File: config.mk
export PLATFORM = asap7
export DESIGN_NAME = rx_frame_buffer
export DESIGN_NICKNAME = d
export VERILOG_FILES = /design/src/rtl/uart_pkg.sv /design/src/rtl/uart_sync_fifo.sv /design/src/rtl/rx_frame_buffer.sv
export SDC_FILE = /design/constraint.sdc
export NUM_CORES = 1
export LEC_CHECK = 0
export BUFFER_PORTS_ARGS = -buffer_cell BUFx2_ASAP7_75t_R
export CORE_ASPECT_RATIO = 1.75
export CORE_MARGIN = 1
export CORE_UTILIZATION = 50
export CORNER = BC
export CTS_CLUSTER_DIAMETER = 25
export DETAILED_ROUTE_END_ITERATION = 7
export PLACE_DENSITY = 0.7
export RECOVER_POWER = 50
export SETUP_SLACK_MARGIN = 20.0
export SLEW_MARGIN = 10
export SYNTH_ARGS = -nofsm -noshare
export SYNTH_HDL_FRONTEND = slang
export SYNTH_SLANG_ARGS = --single-unit
export TNS_END_PERCENT = 30
File: constraint.sdc
# times in ps, capacitances in fF
create_clock -name clk -period 302 [get_ports clk]
set_clock_uncertainty 20 [all_clocks]
set_input_delay 45.3 -clock clk [delete_from_list [all_inputs] [get_ports clk]]
set_output_delay 45.3 -clock clk [all_outputs]
set_load 1 [all_outputs]
File: src/rtl/uart_pkg.sv
// Shared UART definitions: receive-FIFO entry layout and SW0/SW1 frame-format decode.
package uart_pkg;

    localparam int ENTRY_W     = 10;
    localparam int BYTE_LSB    = 0;
    localparam int BYTE_W      = 8;
    localparam int PAR_ERR_BIT = 8;
    localparam int FRM_ERR_BIT = 9;

    localparam logic SW0_NO_PARITY   = 1'b0;
    localparam logic SW0_EVEN_PARITY = 1'b1;
    localparam logic SW1_DATA7       = 1'b0;
    localparam logic SW1_DATA8       = 1'b1;

    // Packed so that frm_err lands on FRM_ERR_BIT and par_err on PAR_ERR_BIT.
    typedef struct packed {
        logic       frm_err;
        logic       par_err;
        logic [7:0] data;
    } entry_t;

    // Even parity: data bits plus the parity bit that follows them must hold an even count of ones.
    function automatic logic calc_par_err(input logic [8:0] frame, input logic sw0, input logic sw1);
        logic err;
        err = 1'b0;
        if (sw0 == SW0_EVEN_PARITY) begin
            if (sw1 == SW1_DATA8) err = (^frame[7:0]) ^ frame[8];
            else                  err = (^frame[6:0]) ^ frame[7];
        end
        return err;
    endfunction

    function automatic logic [7:0] strip_byte(input logic [8:0] frame, input logic sw1);
        return (sw1 == SW1_DATA8) ? frame[7:0] : {1'b0, frame[6:0]};
    endfunction

endpackage

File: src/rtl/uart_sync_fifo.sv
// Generic show-ahead synchronous FIFO; accepts a push while full if a pop happens in the same cycle.
module uart_sync_fifo #(
    parameter int DEPTH = 8,
    parameter int AW    = 3,
    parameter int W     = 10
) (
    input  logic          clk,
    input  logic          rst,
    input  logic          push,
    input  logic [W-1:0]  wdata,
    input  logic          pop,
    output logic [W-1:0]  rdata,
    output logic          empty,
    output logic          full,
    output logic [AW:0]   count,
    output logic          push_drop
);

    localparam logic [AW:0] FULL_CNT = (AW+1)'(DEPTH);

    logic [W-1:0]  mem_q [DEPTH];
    logic [W-1:0]  mem_d [DEPTH];
    logic [AW-1:0] wr_ptr_q, wr_ptr_d;
    logic [AW-1:0] rd_ptr_q, rd_ptr_d;
    logic [AW:0]   count_q, count_d;
    logic          push_eff, pop_eff;

    assign empty     = (count_q == '0);
    assign full      = (count_q == FULL_CNT);
    assign count     = count_q;
    assign rdata     = mem_q[rd_ptr_q];
    assign pop_eff   = pop && !empty;
    assign push_eff  = push && (!full || pop_eff);
    assign push_drop = push && !push_eff;

    always_comb begin
        mem_d    = mem_q;
        wr_ptr_d = wr_ptr_q;
        rd_ptr_d = rd_ptr_q;
        count_d  = count_q + {{AW{1'b0}}, push_eff} - {{AW{1'b0}}, pop_eff};
        if (push_eff) begin
            mem_d[wr_ptr_q] = wdata;
            wr_ptr_d        = wr_ptr_q + 1'b1;
        end
        if (pop_eff) rd_ptr_d = rd_ptr_q + 1'b1;
    end

    always_ff @(posedge clk or posedge rst) begin
        if (rst) begin
            for (int i = 0; i < DEPTH; i++) mem_q[i] <= '0;
            wr_ptr_q <= '0;
            rd_ptr_q <= '0;
            count_q  <= '0;
        end else begin
            mem_q    <= mem_d;
            wr_ptr_q <= wr_ptr_d;
            rd_ptr_q <= rd_ptr_d;
            count_q  <= count_d;
        end
    end

endmodule

File: src/rtl/rx_frame_buffer.sv
// Receive frame buffer: edge-detects frame/error events, strips framing, checks parity, queues entries.
module rx_frame_buffer
    import uart_pkg::*;
#(
    parameter int DEPTH = 8,
    parameter int AW    = 3
) (
    input  logic          clk,
    input  logic          rst,
    input  logic [8:0]    frame_in,
    input  logic          data_valid,
    input  logic          frame_err,
    input  logic          SW0,
    input  logic          SW1,
    input  logic          rd_en,
    output logic [7:0]    rd_data,
    output logic          rd_par_err,
    output logic          rd_frm_err,
    output logic          empty,
    output logic          full,
    output logic [AW:0]   count,
    output logic          overflow,
    input  logic          clr_ovf
);

    logic   dv_q, dv_d;
    logic   fe_q, fe_d;
    logic   ovf_q, ovf_d;
    logic   push_ok, push_fe, push;
    logic   push_drop;
    entry_t wentry, head;

    assign push_ok = data_valid & ~dv_q;
    assign push_fe = frame_err & ~fe_q;
    assign push    = push_ok | push_fe;

    // A framing error wins over a simultaneous frame-complete edge.
    always_comb begin
        wentry = '0;
        if (push_fe) begin
            wentry.frm_err = 1'b1;
        end else begin
            wentry.data    = strip_byte(frame_in, SW1);
            wentry.par_err = calc_par_err(frame_in, SW0, SW1);
        end
    end

    uart_sync_fifo #(.DEPTH(DEPTH), .AW(AW), .W(ENTRY_W)) u_fifo (
        .clk       (clk),
        .rst       (rst),
        .push      (push),
        .wdata     (wentry),
        .pop       (rd_en),
        .rdata     (head),
        .empty     (empty),
        .full      (full),
        .count     (count),
        .push_drop (push_drop)
    );

    assign rd_data    = empty ? 8'h00 : head.data;
    assign rd_par_err = empty ? 1'b0  : head.par_err;
    assign rd_frm_err = empty ? 1'b0  : head.frm_err;
    assign overflow   = ovf_q;

    always_comb begin
        dv_d  = data_valid;
        fe_d  = frame_err;
        ovf_d = ovf_q;
        if (clr_ovf)   ovf_d = 1'b0;
        if (push_drop) ovf_d = 1'b1;
    end

    always_ff @(posedge clk or posedge rst) begin
        if (rst) begin
            dv_q  <= 1'b0;
            fe_q  <= 1'b0;
            ovf_q <= 1'b0;
        end else begin
            dv_q  <= dv_d;
            fe_q  <= fe_d;
            ovf_q <= ovf_d;
        end
    end

endmodule

==> results of run 1 <==
critical path, stage by stage, from the launching register on:
cell	delay, ps
DFFASRHQNx1	44
BUFx6f	20
BUFx4f	20
NAND2x1	6
OA211x2	27
OR3x1	22
AND3x1	14
BUFx2	14
report_power, final:
part / internal [mW] / switching, mW
Clock: 0.125 / 0.162
Combinational: 0.737 / 0.609
Sequential: 0.750 / 0.198
area by class of cell:
class | instances | area [sq um]
flip-flops and latches | 93 | 35.25
repair buffers | 65 | 5.861
inverters | 53 | 2.347
fillers | 826 | 59.59
clock inverters | 4 | 0.3645
multi-input cells | 350 | 33.93
clock buffers | 11 | 1.385
tie cells | 93 | 4.068
well taps | 118 | 3.441
layer usage:
metal  routed length (um)  GRT usage [%]  vias to the layer above
M3                    871          21.83                      284
M6                      0              0                        0
M4                    127          1.939                       25
M1                      -              -                     1940
M5                     26          2.055                        0
M7                      0              0                        -
M2                    524          19.98                     2875
timing repair:
item                                    4_1_cts  5_1_grt
cloned                                        3        2
gates resized for setup                      10       12
pin swaps                                     1        3
endpoints found under the setup margin       10       11
hold endpoints to repair                      5        0
setup buffers                                 1        0
hold buffers                                  9        0
worst min-delay path by stage:
stage | startpoint | end | slack, ps | cells past startpoint
after detailed placement | overflow | overflow | 24 | 1
after CTS | frame_err | fe_q | 1 | 3
after global placement | overflow | overflow | 24 | 1
after global routing | frame_err | fe_q | 1 | 3
after floorplan | data_valid | dv_q | 15 | 0
final | frame_err | fe_q | 3 | 3
metrics by stage:
step                      area (sq um)  instances  power (mW)
after CTS                        86.23        785       2.549
after global routing             86.65        787       2.665
after global placement           83.15        757       2.217
after floorplan                  78.89        626       2.048
after detailed placement         83.15        757       2.234
final                            86.65        787       2.581
cells by family (layout without fill, tap and decap cells):
| kind of cell | after synthesis | count (layout) |
|---|---|---|
| flops | 93 | 93 |
| fa+ha+maj | 1 | 1 |
| buf+inv | 90 | 133 |
| other cells | 1 | 93 |
| compound gates | 124 | 124 |
| xor+xnor | 15 | 15 |
| simple gates | 210 | 210 |
layout by cell type (no fill, tap or decap), drive strengths merged, types with 12 or more instances in the layout:
cell and count:
DFFASRHQN 93, TIEHI 93, NOR2 83, BUF 76
AO21 74, INV 57, NAND2 43, OA211 40
OR3 31, AND4 23, AND3 15, AND2 12
XNOR2 12
cells in the mapped netlist (all sizes together):
cell	instances	area share, %
INV	53	3.1
AOI21	3	0.47
NAND2	43	5.0
XOR2	3	0.64
BUF	37	4.4
OA21	2	0.27
TIEHI	1	0.058
OR3	31	3.7
AND3	15	1.9
OAI21	3	0.47
NOR2	83	9.8
DFFASRHQN	93	47
OR4	1	0.14
OAI22	1	0.19
AO21	74	8.6
FA	1	0.27
AOI22	1	0.19
OA211	40	6.2
OR2	2	0.23
XNOR2	12	2.6
AND2	12	1.4
AND4	23	3.2
state kept, by name, indices dropped and copies added (netlist names):
name and count:
u_fifo.rd_ptr_q 3, u_fifo.wr_ptr_q 3, fe_q 1, overflow 1
u_fifo.mem_q 80, dv_q 1, u_fifo.count 4
==> results.json, run 1 <==
{
  "synth_fa_ha_area_share_pct": 0.2726,
  "fmax_ghz": 3.517,
  "worst_slack_ps": 17.67,
  "worst_ep_required_time_ps": 237,
  "insertion_delay_ps": 49,
  "final.period_utilization_pct": 94.15,
  "fin_hold_ws_ps": 2.846,
  "pin_count": 34,
  "seq_area_frac_synth_pct": 47.09,
  "synth_seq_cells": 93,
  "timing_worst_setup_path_type": "reg2out",
  "drt-initial-drc-count": 107,
  "powerDensity_nw_per_um2": 29780,
  "dieHeight_um": 18.19,
  "crit_arrival_ps": 219,
  "tns_ps": 0,
  "syn_inst": 534,
  "rsz0062_at_grt": "yes",
  "finalHoldViolCount": 0,
  "slew_violations": 0,
  "syn_area_per_cell_sq_um": 0.1402,
  "drc": 0,
  "final.min_clock_period_ps": 284.3,
  "worst-path-max-fanout": 7,
  "grt_pass1_vias": 4860,
  "synth_xor_area_share_pct": 3.213,
  "maxSlewHeadroom_pct": 26.37,
  "initial_core_util_pct": 51.20,
  "endpoint": "rd_frm_err",
  "status": "complete, no violations",
  "crit_start": "u_fifo.rd_ptr_q[0]",
  "row_count": 59,
  "vdd_drop_max_mv": 7.044,
  "worstSetupStartpointType": "flip-flop",
  "via_count": 5124,
  "vias_per_cell": 6.511,
  "tritoncts": "done",
  "finish.utilization_pct": 59.25,
  "leakage_nw": 42.33,
  "worstMarginPinSlew_ps": 235.6,
  "post_drt_wl_per_cell_um": 1.968,
  "antenna_cells": 0,
  "cts_sinks": 93,
  "nNetsFinal": 683,
  "cts.htree.levels": 3,
  "ant_nets": 0,
  "ys_warn_count": 1,
  "cts_max_path_buffers": 2,
  "cp-end-kind": "primary output",
  "grt_pass1_wl_mm": 2.430,
  "r2r-end": "u_fifo.mem_q[46]",
  "r2r_setup_slack_ps": 39,
  "yosys.cell_types.count": 29,
  "die_w_um": 11.25,
  "syn_to_final_growth_pct": 15.74,
  "grt_max_degree": 36,
  "grt_overflow": 0,
  "pre_cts_ws_ps": 42.35,
  "drv_cap": 0,
  "layout-drive-gt1-share_pct": 24.51,
  "worst_hold_path_type": "in2reg",
  "wl_mm": 1.549,
  "synth-compound-area-share_pct": 16.48,
  "synthesis.area_sq_um": 74.87,
  "hpwl_mm": 1.057,
  "track_usage_pct": 9.501,
  "fp.coreArea_sq_um": 146.2,
  "cts_inserted_buffers": 9,
  "synth_comb_area_leader": "simple AND/OR/NAND/NOR gates",
  "finalSetupViolCount": 0,
  "drtPass1Iterations": 4,
  "reg2reg_depth": 6,
  "gp_congestion": 0.5827,
  "clk_pin_slew_ps": 20,
  "io_buffers": 33,
  "dieArea_sq_um": 204.6,
  "synthSimpleGateAreaFrac_pct": 25.43,
  "r2r-start": "u_fifo.count[0]",
  "cts_root_buf": "BUFx4"
}
Power figures use the tool's default switching activity.
==> run 2: changes to the inputs <==
--- a/config.mk
+++ b/config.mk
@@ -10,7 +10,9 @@
 export CORE_MARGIN = 1
 export CORE_UTILIZATION = 50
 export CORNER = BC
+export CTS_BUF_LIST = BUFx2_ASAP7_75t_R
 export CTS_CLUSTER_DIAMETER = 25
+export CTS_CLUSTER_SIZE = 20
 export DETAILED_ROUTE_END_ITERATION = 7
 export PLACE_DENSITY = 0.7
 export RECOVER_POWER = 50
==> run 2 against run 1 <==
Final area decreased by 0.18%. Via count increased by 1.5%. Sequential share of layout area increased by 0.075 points. Utilization decreased by 0.11 points. Die area unchanged. Fmax decreased by 1.0%. Final cell count increased by 0.64%. Wire length increased by 0.84%. Critical endpoint unchanged.
==> results.json, run 2 (same netlist as run 1, synthesis figures left out) <==
{
  "slowest_delay_ps": 47,
  "rsz0062_at_grt": "yes",
  "wl_mm": 1.562,
  "hpwl_mm": 1.057,
  "cts_sinks": 93,
  "initial_core_util_pct": 51.20,
  "ant_nets": 0,
  "leakage_nw": 42.04,
  "worst_slack_ps": 14.69,
  "cts_root_buf": "BUFx2",
  "timing_worst_setup_path_type": "reg2out",
  "final.min_clock_period_ps": 287.3,
  "cp_cell_sequence": "BUFx6f, BUFx6f, OA211x2, OR3x1, AND3x1, BUFx2",
  "row_count": 59,
  "cp-end-kind": "primary output",
  "gp_congestion": 0.5827,
  "fin_hold_ws_ps": 6.924,
  "largest_register_ffs": 80,
  "layout_common_cells": "DFFASRHQNx1 (93), TIEHIx1 (93), NOR2x1 (82), AO21x1 (74), BUFx2 (54)",
  "status": "complete, no violations",
  "worstSetupStartpointType": "flip-flop",
  "worst-path-max-fanout": 24,
  "track_usage_pct": 9.619,
  "antenna_cells": 0,
  "layout-drive-gt1-share_pct": 24.93,
  "nFillCells": 834,
  "grt_pass1_wl_mm": 2.456,
  "grt_pass1_vias": 4889,
  "slew_violations": 0,
  "post_drt_wl_per_cell_um": 1.972,
  "finalSetupViolCount": 0,
  "drc": 0,
  "insertion_delay_ps": 50,
  "pin_count": 34,
  "nNetsFinal": 688,
  "vias_per_cell": 6.568,
  "maxSlewHeadroom_pct": 25.43,
  "grt_max_degree": 36,
  "clk_pin_slew_ps": 32,
  "final_area_sq_um": 86.49,
  "vdd_drop_max_mv": 6.977,
  "syn_to_final_growth_pct": 15.52,
  "regArea_sq_um": 35.25,
  "drv_cap": 0,
  "io_buffers": 33,
  "tritoncts": "done",
  "critPathTopFamily": "buffers and inverters",
  "place_area_sq_um": 83.15,
  "dieArea_sq_um": 204.6,
  "pre_cts_ws_ps": 42.35,
  "cp_slowest_cell": "DFFASRHQNx1",
  "cts.htree.levels": 3,
  "drtPass1Iterations": 3,
  "crit_buf_inv": 3,
  "multi_input_area_sq_um": 33.87,
  "grt_overflow": 0,
  "critical_path.most_common_cell": "BUFx6f",
  "powerDensity_nw_per_um2": 29210,
  "drt-initial-drc-count": 146,
  "via_count": 5202,
  "finalHoldViolCount": 0,
  "final.period_utilization_pct": 95.14,
  "worstMarginPinSlew_ps": 238.6,
  "worst_ep_required_time_ps": 237,
  "worst_hold_path_type": "in2reg",
  "cts_inserted_buffers": 9,
  "r2r_setup_slack_ps": 34,
  "dieHeight_um": 18.19,
  "crit_arrival_ps": 222,
  "tns_ps": 0,
  "fmax_ghz": 3.481,
  "regMostFlops": "u_fifo.mem_q",
  "fp.coreArea_sq_um": 146.2,
  "die_w_um": 11.25,
  "cts_max_path_buffers": 2
}
==> run 2: cell count changes in the layout (fill, tap and decap cells not counted), sizes merged <==
| cell | change |
|---|---|
| INV | +3 |
| BUF | +2 |
==> run 2: repair_timing <==
action / in CTS / in global routing
pin swaps: 5 / 0
gates cloned: 5 / 1
resized for setup: 26 / 2
setup endpoints to repair: 10 / 11
hold buffers: 11 / 0
setup buffers: 1 / 2
hold endpoints to repair: 21 / 0
==> run 2: worst paths after layout <==
check,startpoint,end,cells past startpoint
worst min-delay path,rd_en,u_fifo.count[3],4
max in group asynchronous,rst,u_fifo.mem_q[42],4
min in group asynchronous,rst,u_fifo.rd_ptr_q[1],3
worst max-delay path,u_fifo.rd_ptr_q[0],rd_frm_err,6
worst min register to register,u_fifo.mem_q[1],u_fifo.mem_q[1],2
worst max register to register,u_fifo.count[0],u_fifo.mem_q[46],6
==> run 2: tightest hold or removal path, delay by kind of cell <==
family / cells / cell delay [ps]
AOI/OAI and AO/OA: 1 / 7
and+or+nand+nor: 1 / 11
buffers and inverters: 2 / 28
==> run 2: report_power, final <==
part	switching, mW	total (mW)	internal [mW]
registers	0.196	0.946	0.750
clock network	0.160	0.213	0.0524
logic	0.615	1.37	0.753
==> run 2: routing by layer <==
metal | global-route usage [%] | up-vias | wire [um]
M7 | 0 | - | 0
M6 | 0 | 0 | 0
M5 | 2.276 | 0 | 29
M4 | 1.759 | 24 | 124
M3 | 22.16 | 275 | 884
M2 | 20.16 | 2953 | 524
M1 | - | 1950 | -
==> run 2: metrics by stage <==
step | instances | util (%) | power [mW]
2_1_floorplan | 626 | - | 2.048
3_3_place_gp | 757 | 56.86 | 2.217
3_5_place_dp | 757 | 56.86 | 2.234
4_1_cts | 789 | 59.12 | 2.520
5_1_grt | 792 | 59.14 | 2.611
6_report | 792 | 59.14 | 2.526
==> run 2: area by class of cell <==
| class | count | area share [%] |
|---|---|---|
| Timing Repair inverter | 1 | 0.06743 |
| Inverter | 53 | 2.714 |
| Tie cell | 93 | 4.703 |
| Multi-Input combinational cell | 350 | 39.16 |
| Sequential cell | 93 | 40.76 |
| Clock buffer | 9 | 0.7586 |
| Timing Repair Buffer | 69 | 7.299 |
| Clock inverter | 6 | 0.5563 |
| Tap cell | 118 | 3.978 |
==> run 3: changes to the inputs <==
--- a/config.mk
+++ b/config.mk
@@ -5,7 +5,6 @@
 export SDC_FILE = /design/constraint.sdc
 export NUM_CORES = 1
 export LEC_CHECK = 0
-export BUFFER_PORTS_ARGS = -buffer_cell BUFx2_ASAP7_75t_R
 export CORE_ASPECT_RATIO = 1.75
 export CORE_MARGIN = 1
 export CORE_UTILIZATION = 50
@@ -14,7 +13,8 @@
 export CTS_CLUSTER_DIAMETER = 25
 export CTS_CLUSTER_SIZE = 20
 export DETAILED_ROUTE_END_ITERATION = 7
-export PLACE_DENSITY = 0.7
+export DONT_BUFFER_PORTS = 1
+export PLACE_DENSITY = 0.68
 export RECOVER_POWER = 50
 export SETUP_SLACK_MARGIN = 20.0
 export SLEW_MARGIN = 10
==> run 3 against run 2 <==
Sequential share of layout area rose by 0.21 points. Sequential power barely moved. Largest power group unchanged. Critical endpoint is now rd_data[3]. Largest cell class unchanged. Highest routed layer unchanged. Setup slack improved by 1.3 ps. Global-route usage rose by 0.52 points. Clock-buffer cell count did not move.
==> results.json, run 3 (same netlist as run 1, synthesis figures left out) <==
{
  "status": "complete, no violations",
  "pin_count": 34,
  "wl_m3_um": 908,
  "tritoncts": "done",
  "leakage_nw": 42.07,
  "io_buffers": 0,
  "track_usage_pct": 10.14,
  "finalSetupViolCount": 0,
  "maxSlewHeadroom_pct": 54.65,
  "final.min_clock_period_ps": 286.0,
  "clk_pin_slew_ps": 37,
  "fp.coreArea_sq_um": 146.2,
  "worstSetupStartpointType": "flip-flop",
  "grt_pass1_vias": 4917,
  "top_layer": "M5",
  "drv_cap": 0,
  "syn_to_final_growth_pct": 14.92,
  "worst_hold_path_type": "in2reg",
  "slew_violations": 0,
  "wirelength_m2_um": 547,
  "place_area_sq_um": 80.98,
  "cts_max_path_buffers": 2,
  "finalNonFillerCells": 775,
  "cp_cell_sequence": "BUFx3, BUFx24, NAND2x1, OA211x2, OR3x1, AND3x1",
  "fin_hold_ws_ps": 4.955,
  "initial_core_util_pct": 51.20,
  "ant_nets": 0,
  "layout_common_cells": "DFFASRHQNx1 (93), TIEHIx1 (93), NOR2x1 (82), AO21x1 (74), INVx1 (52)",
  "vias_per_cell": 6.658,
  "timing_worst_setup_path_type": "reg2out",
  "cp-end-kind": "primary output",
  "grt_pass1_wl_mm": 2.562,
  "drtPass1Iterations": 3,
  "regMostFlops": "u_fifo.mem_q",
  "nNetsFinal": 670,
  "cts_inserted_buffers": 9,
  "gp_congestion": 0.5799,
  "row_count": 59,
  "nFillCells": 818,
  "dieHeight_um": 18.19,
  "cts_root_buf": "BUFx2",
  "regArea_sq_um": 35.25,
  "largest_register_ffs": 80,
  "wl_mm": 1.635,
  "post_drt_wl_per_cell_um": 2.110,
  "cp_slowest_cell": "DFFASRHQNx1",
  "path_depth": 6,
  "dieArea_sq_um": 204.6,
  "final.period_utilization_pct": 94.69,
  "finish.utilization_pct": 58.83,
  "crit_buf_inv": 2,
  "multi_input_area_sq_um": 33.93,
  "vdd_drop_max_mv": 6.961,
  "final_area_sq_um": 86.04,
  "slowest_delay_ps": 48,
  "tns_ps": 0,
  "worst-path-max-fanout": 20,
  "die_w_um": 11.25,
  "fmax_ghz": 3.497,
  "via_count": 5160,
  "cts_sinks": 93,
  "grt_overflow": 0,
  "finalHoldViolCount": 0,
  "layout-drive-gt1-share_pct": 23.14,
  "crit_arrival_ps": 221,
  "critPathTopFamily": "flip-flops",
  "worstMarginPinSlew_ps": 145.1,
  "insertion_delay_ps": 50,
  "drc": 0,
  "grt_max_degree": 31,
  "rsz0062_at_grt": "yes",
  "place_inst": 722,
  "reg2reg_depth": 8,
  "powerDensity_nw_per_um2": 29320,
  "drt-initial-drc-count": 106,
  "hpwl_mm": 1.049,
  "wl_m4_um": 153,
  "cts.htree.levels": 3,
  "worst_ep_required_time_ps": 237,
  "holdPathStages": 2,
  "antenna_cells": 0
}
run 3: cell count changes in the layout (fill, tap and decap cells not counted), sizes merged:
cell  delta
BUF     -17
run 3: timing repair:
action,CTS,global route
gates resized for setup,5,1
setup endpoints to repair,10,10
hold buffers,25,0
pin swaps,13,3
endpoints found under the hold margin,104,0
gates cloned,7,0
setup buffers,5,0
run 3: cell type report:
| class | count | area share (%) |
|---|---|---|
| inverter | 53 | 2.711 |
| sequential | 93 | 40.98 |
| tie | 93 | 4.728 |
| timing repair buffer | 52 | 6.694 |
| clock inverter | 7 | 0.6948 |
| tap | 118 | 3.999 |
| clock buffer | 9 | 0.7626 |
| multi-input combinational | 350 | 39.43 |
run 3: final timing paths:
kind | start | endpoint | slack, ps
setup / recovery | u_fifo.rd_ptr_q[0] | rd_data[3] | 16
setup reg to reg | u_fifo.count[0] | u_fifo.count[2] | 39
max in group asynchronous | rst | u_fifo.mem_q[63] | 134
hold / removal | frame_in[7] | u_fifo.mem_q[37] | 5
hold reg to reg | overflow | overflow | 33
min in group asynchronous | rst | u_fifo.mem_q[45] | 28
run 3: stage by stage:
stage / total power [mW] / setup WS, ps
6_report: 2.523 / 16.03
5_1_grt: 2.609 / 8.068
4_1_cts: 2.527 / 17.52
3_5_place_dp: 2.174 / 45.29
3_3_place_gp: 2.158 / 49.28
2_1_floorplan: 2.048 / 54.00
run 3: report_power, final:
| group | switching [mW] | internal, mW |
|---|---|---|
| Combinational | 0.611 | 0.738 |
| Sequential | 0.197 | 0.750 |
| Clock | 0.170 | 0.0567 |
run 3: metal layers:
metal / GRT usage [%] / vias to the layer above
M7: 0 / -
M6: 0 / 0
M5: 1.914 / 0
M4: 2.339 / 22
M3: 23.15 / 288
M2: 21.53 / 2935
M1: - / 1915
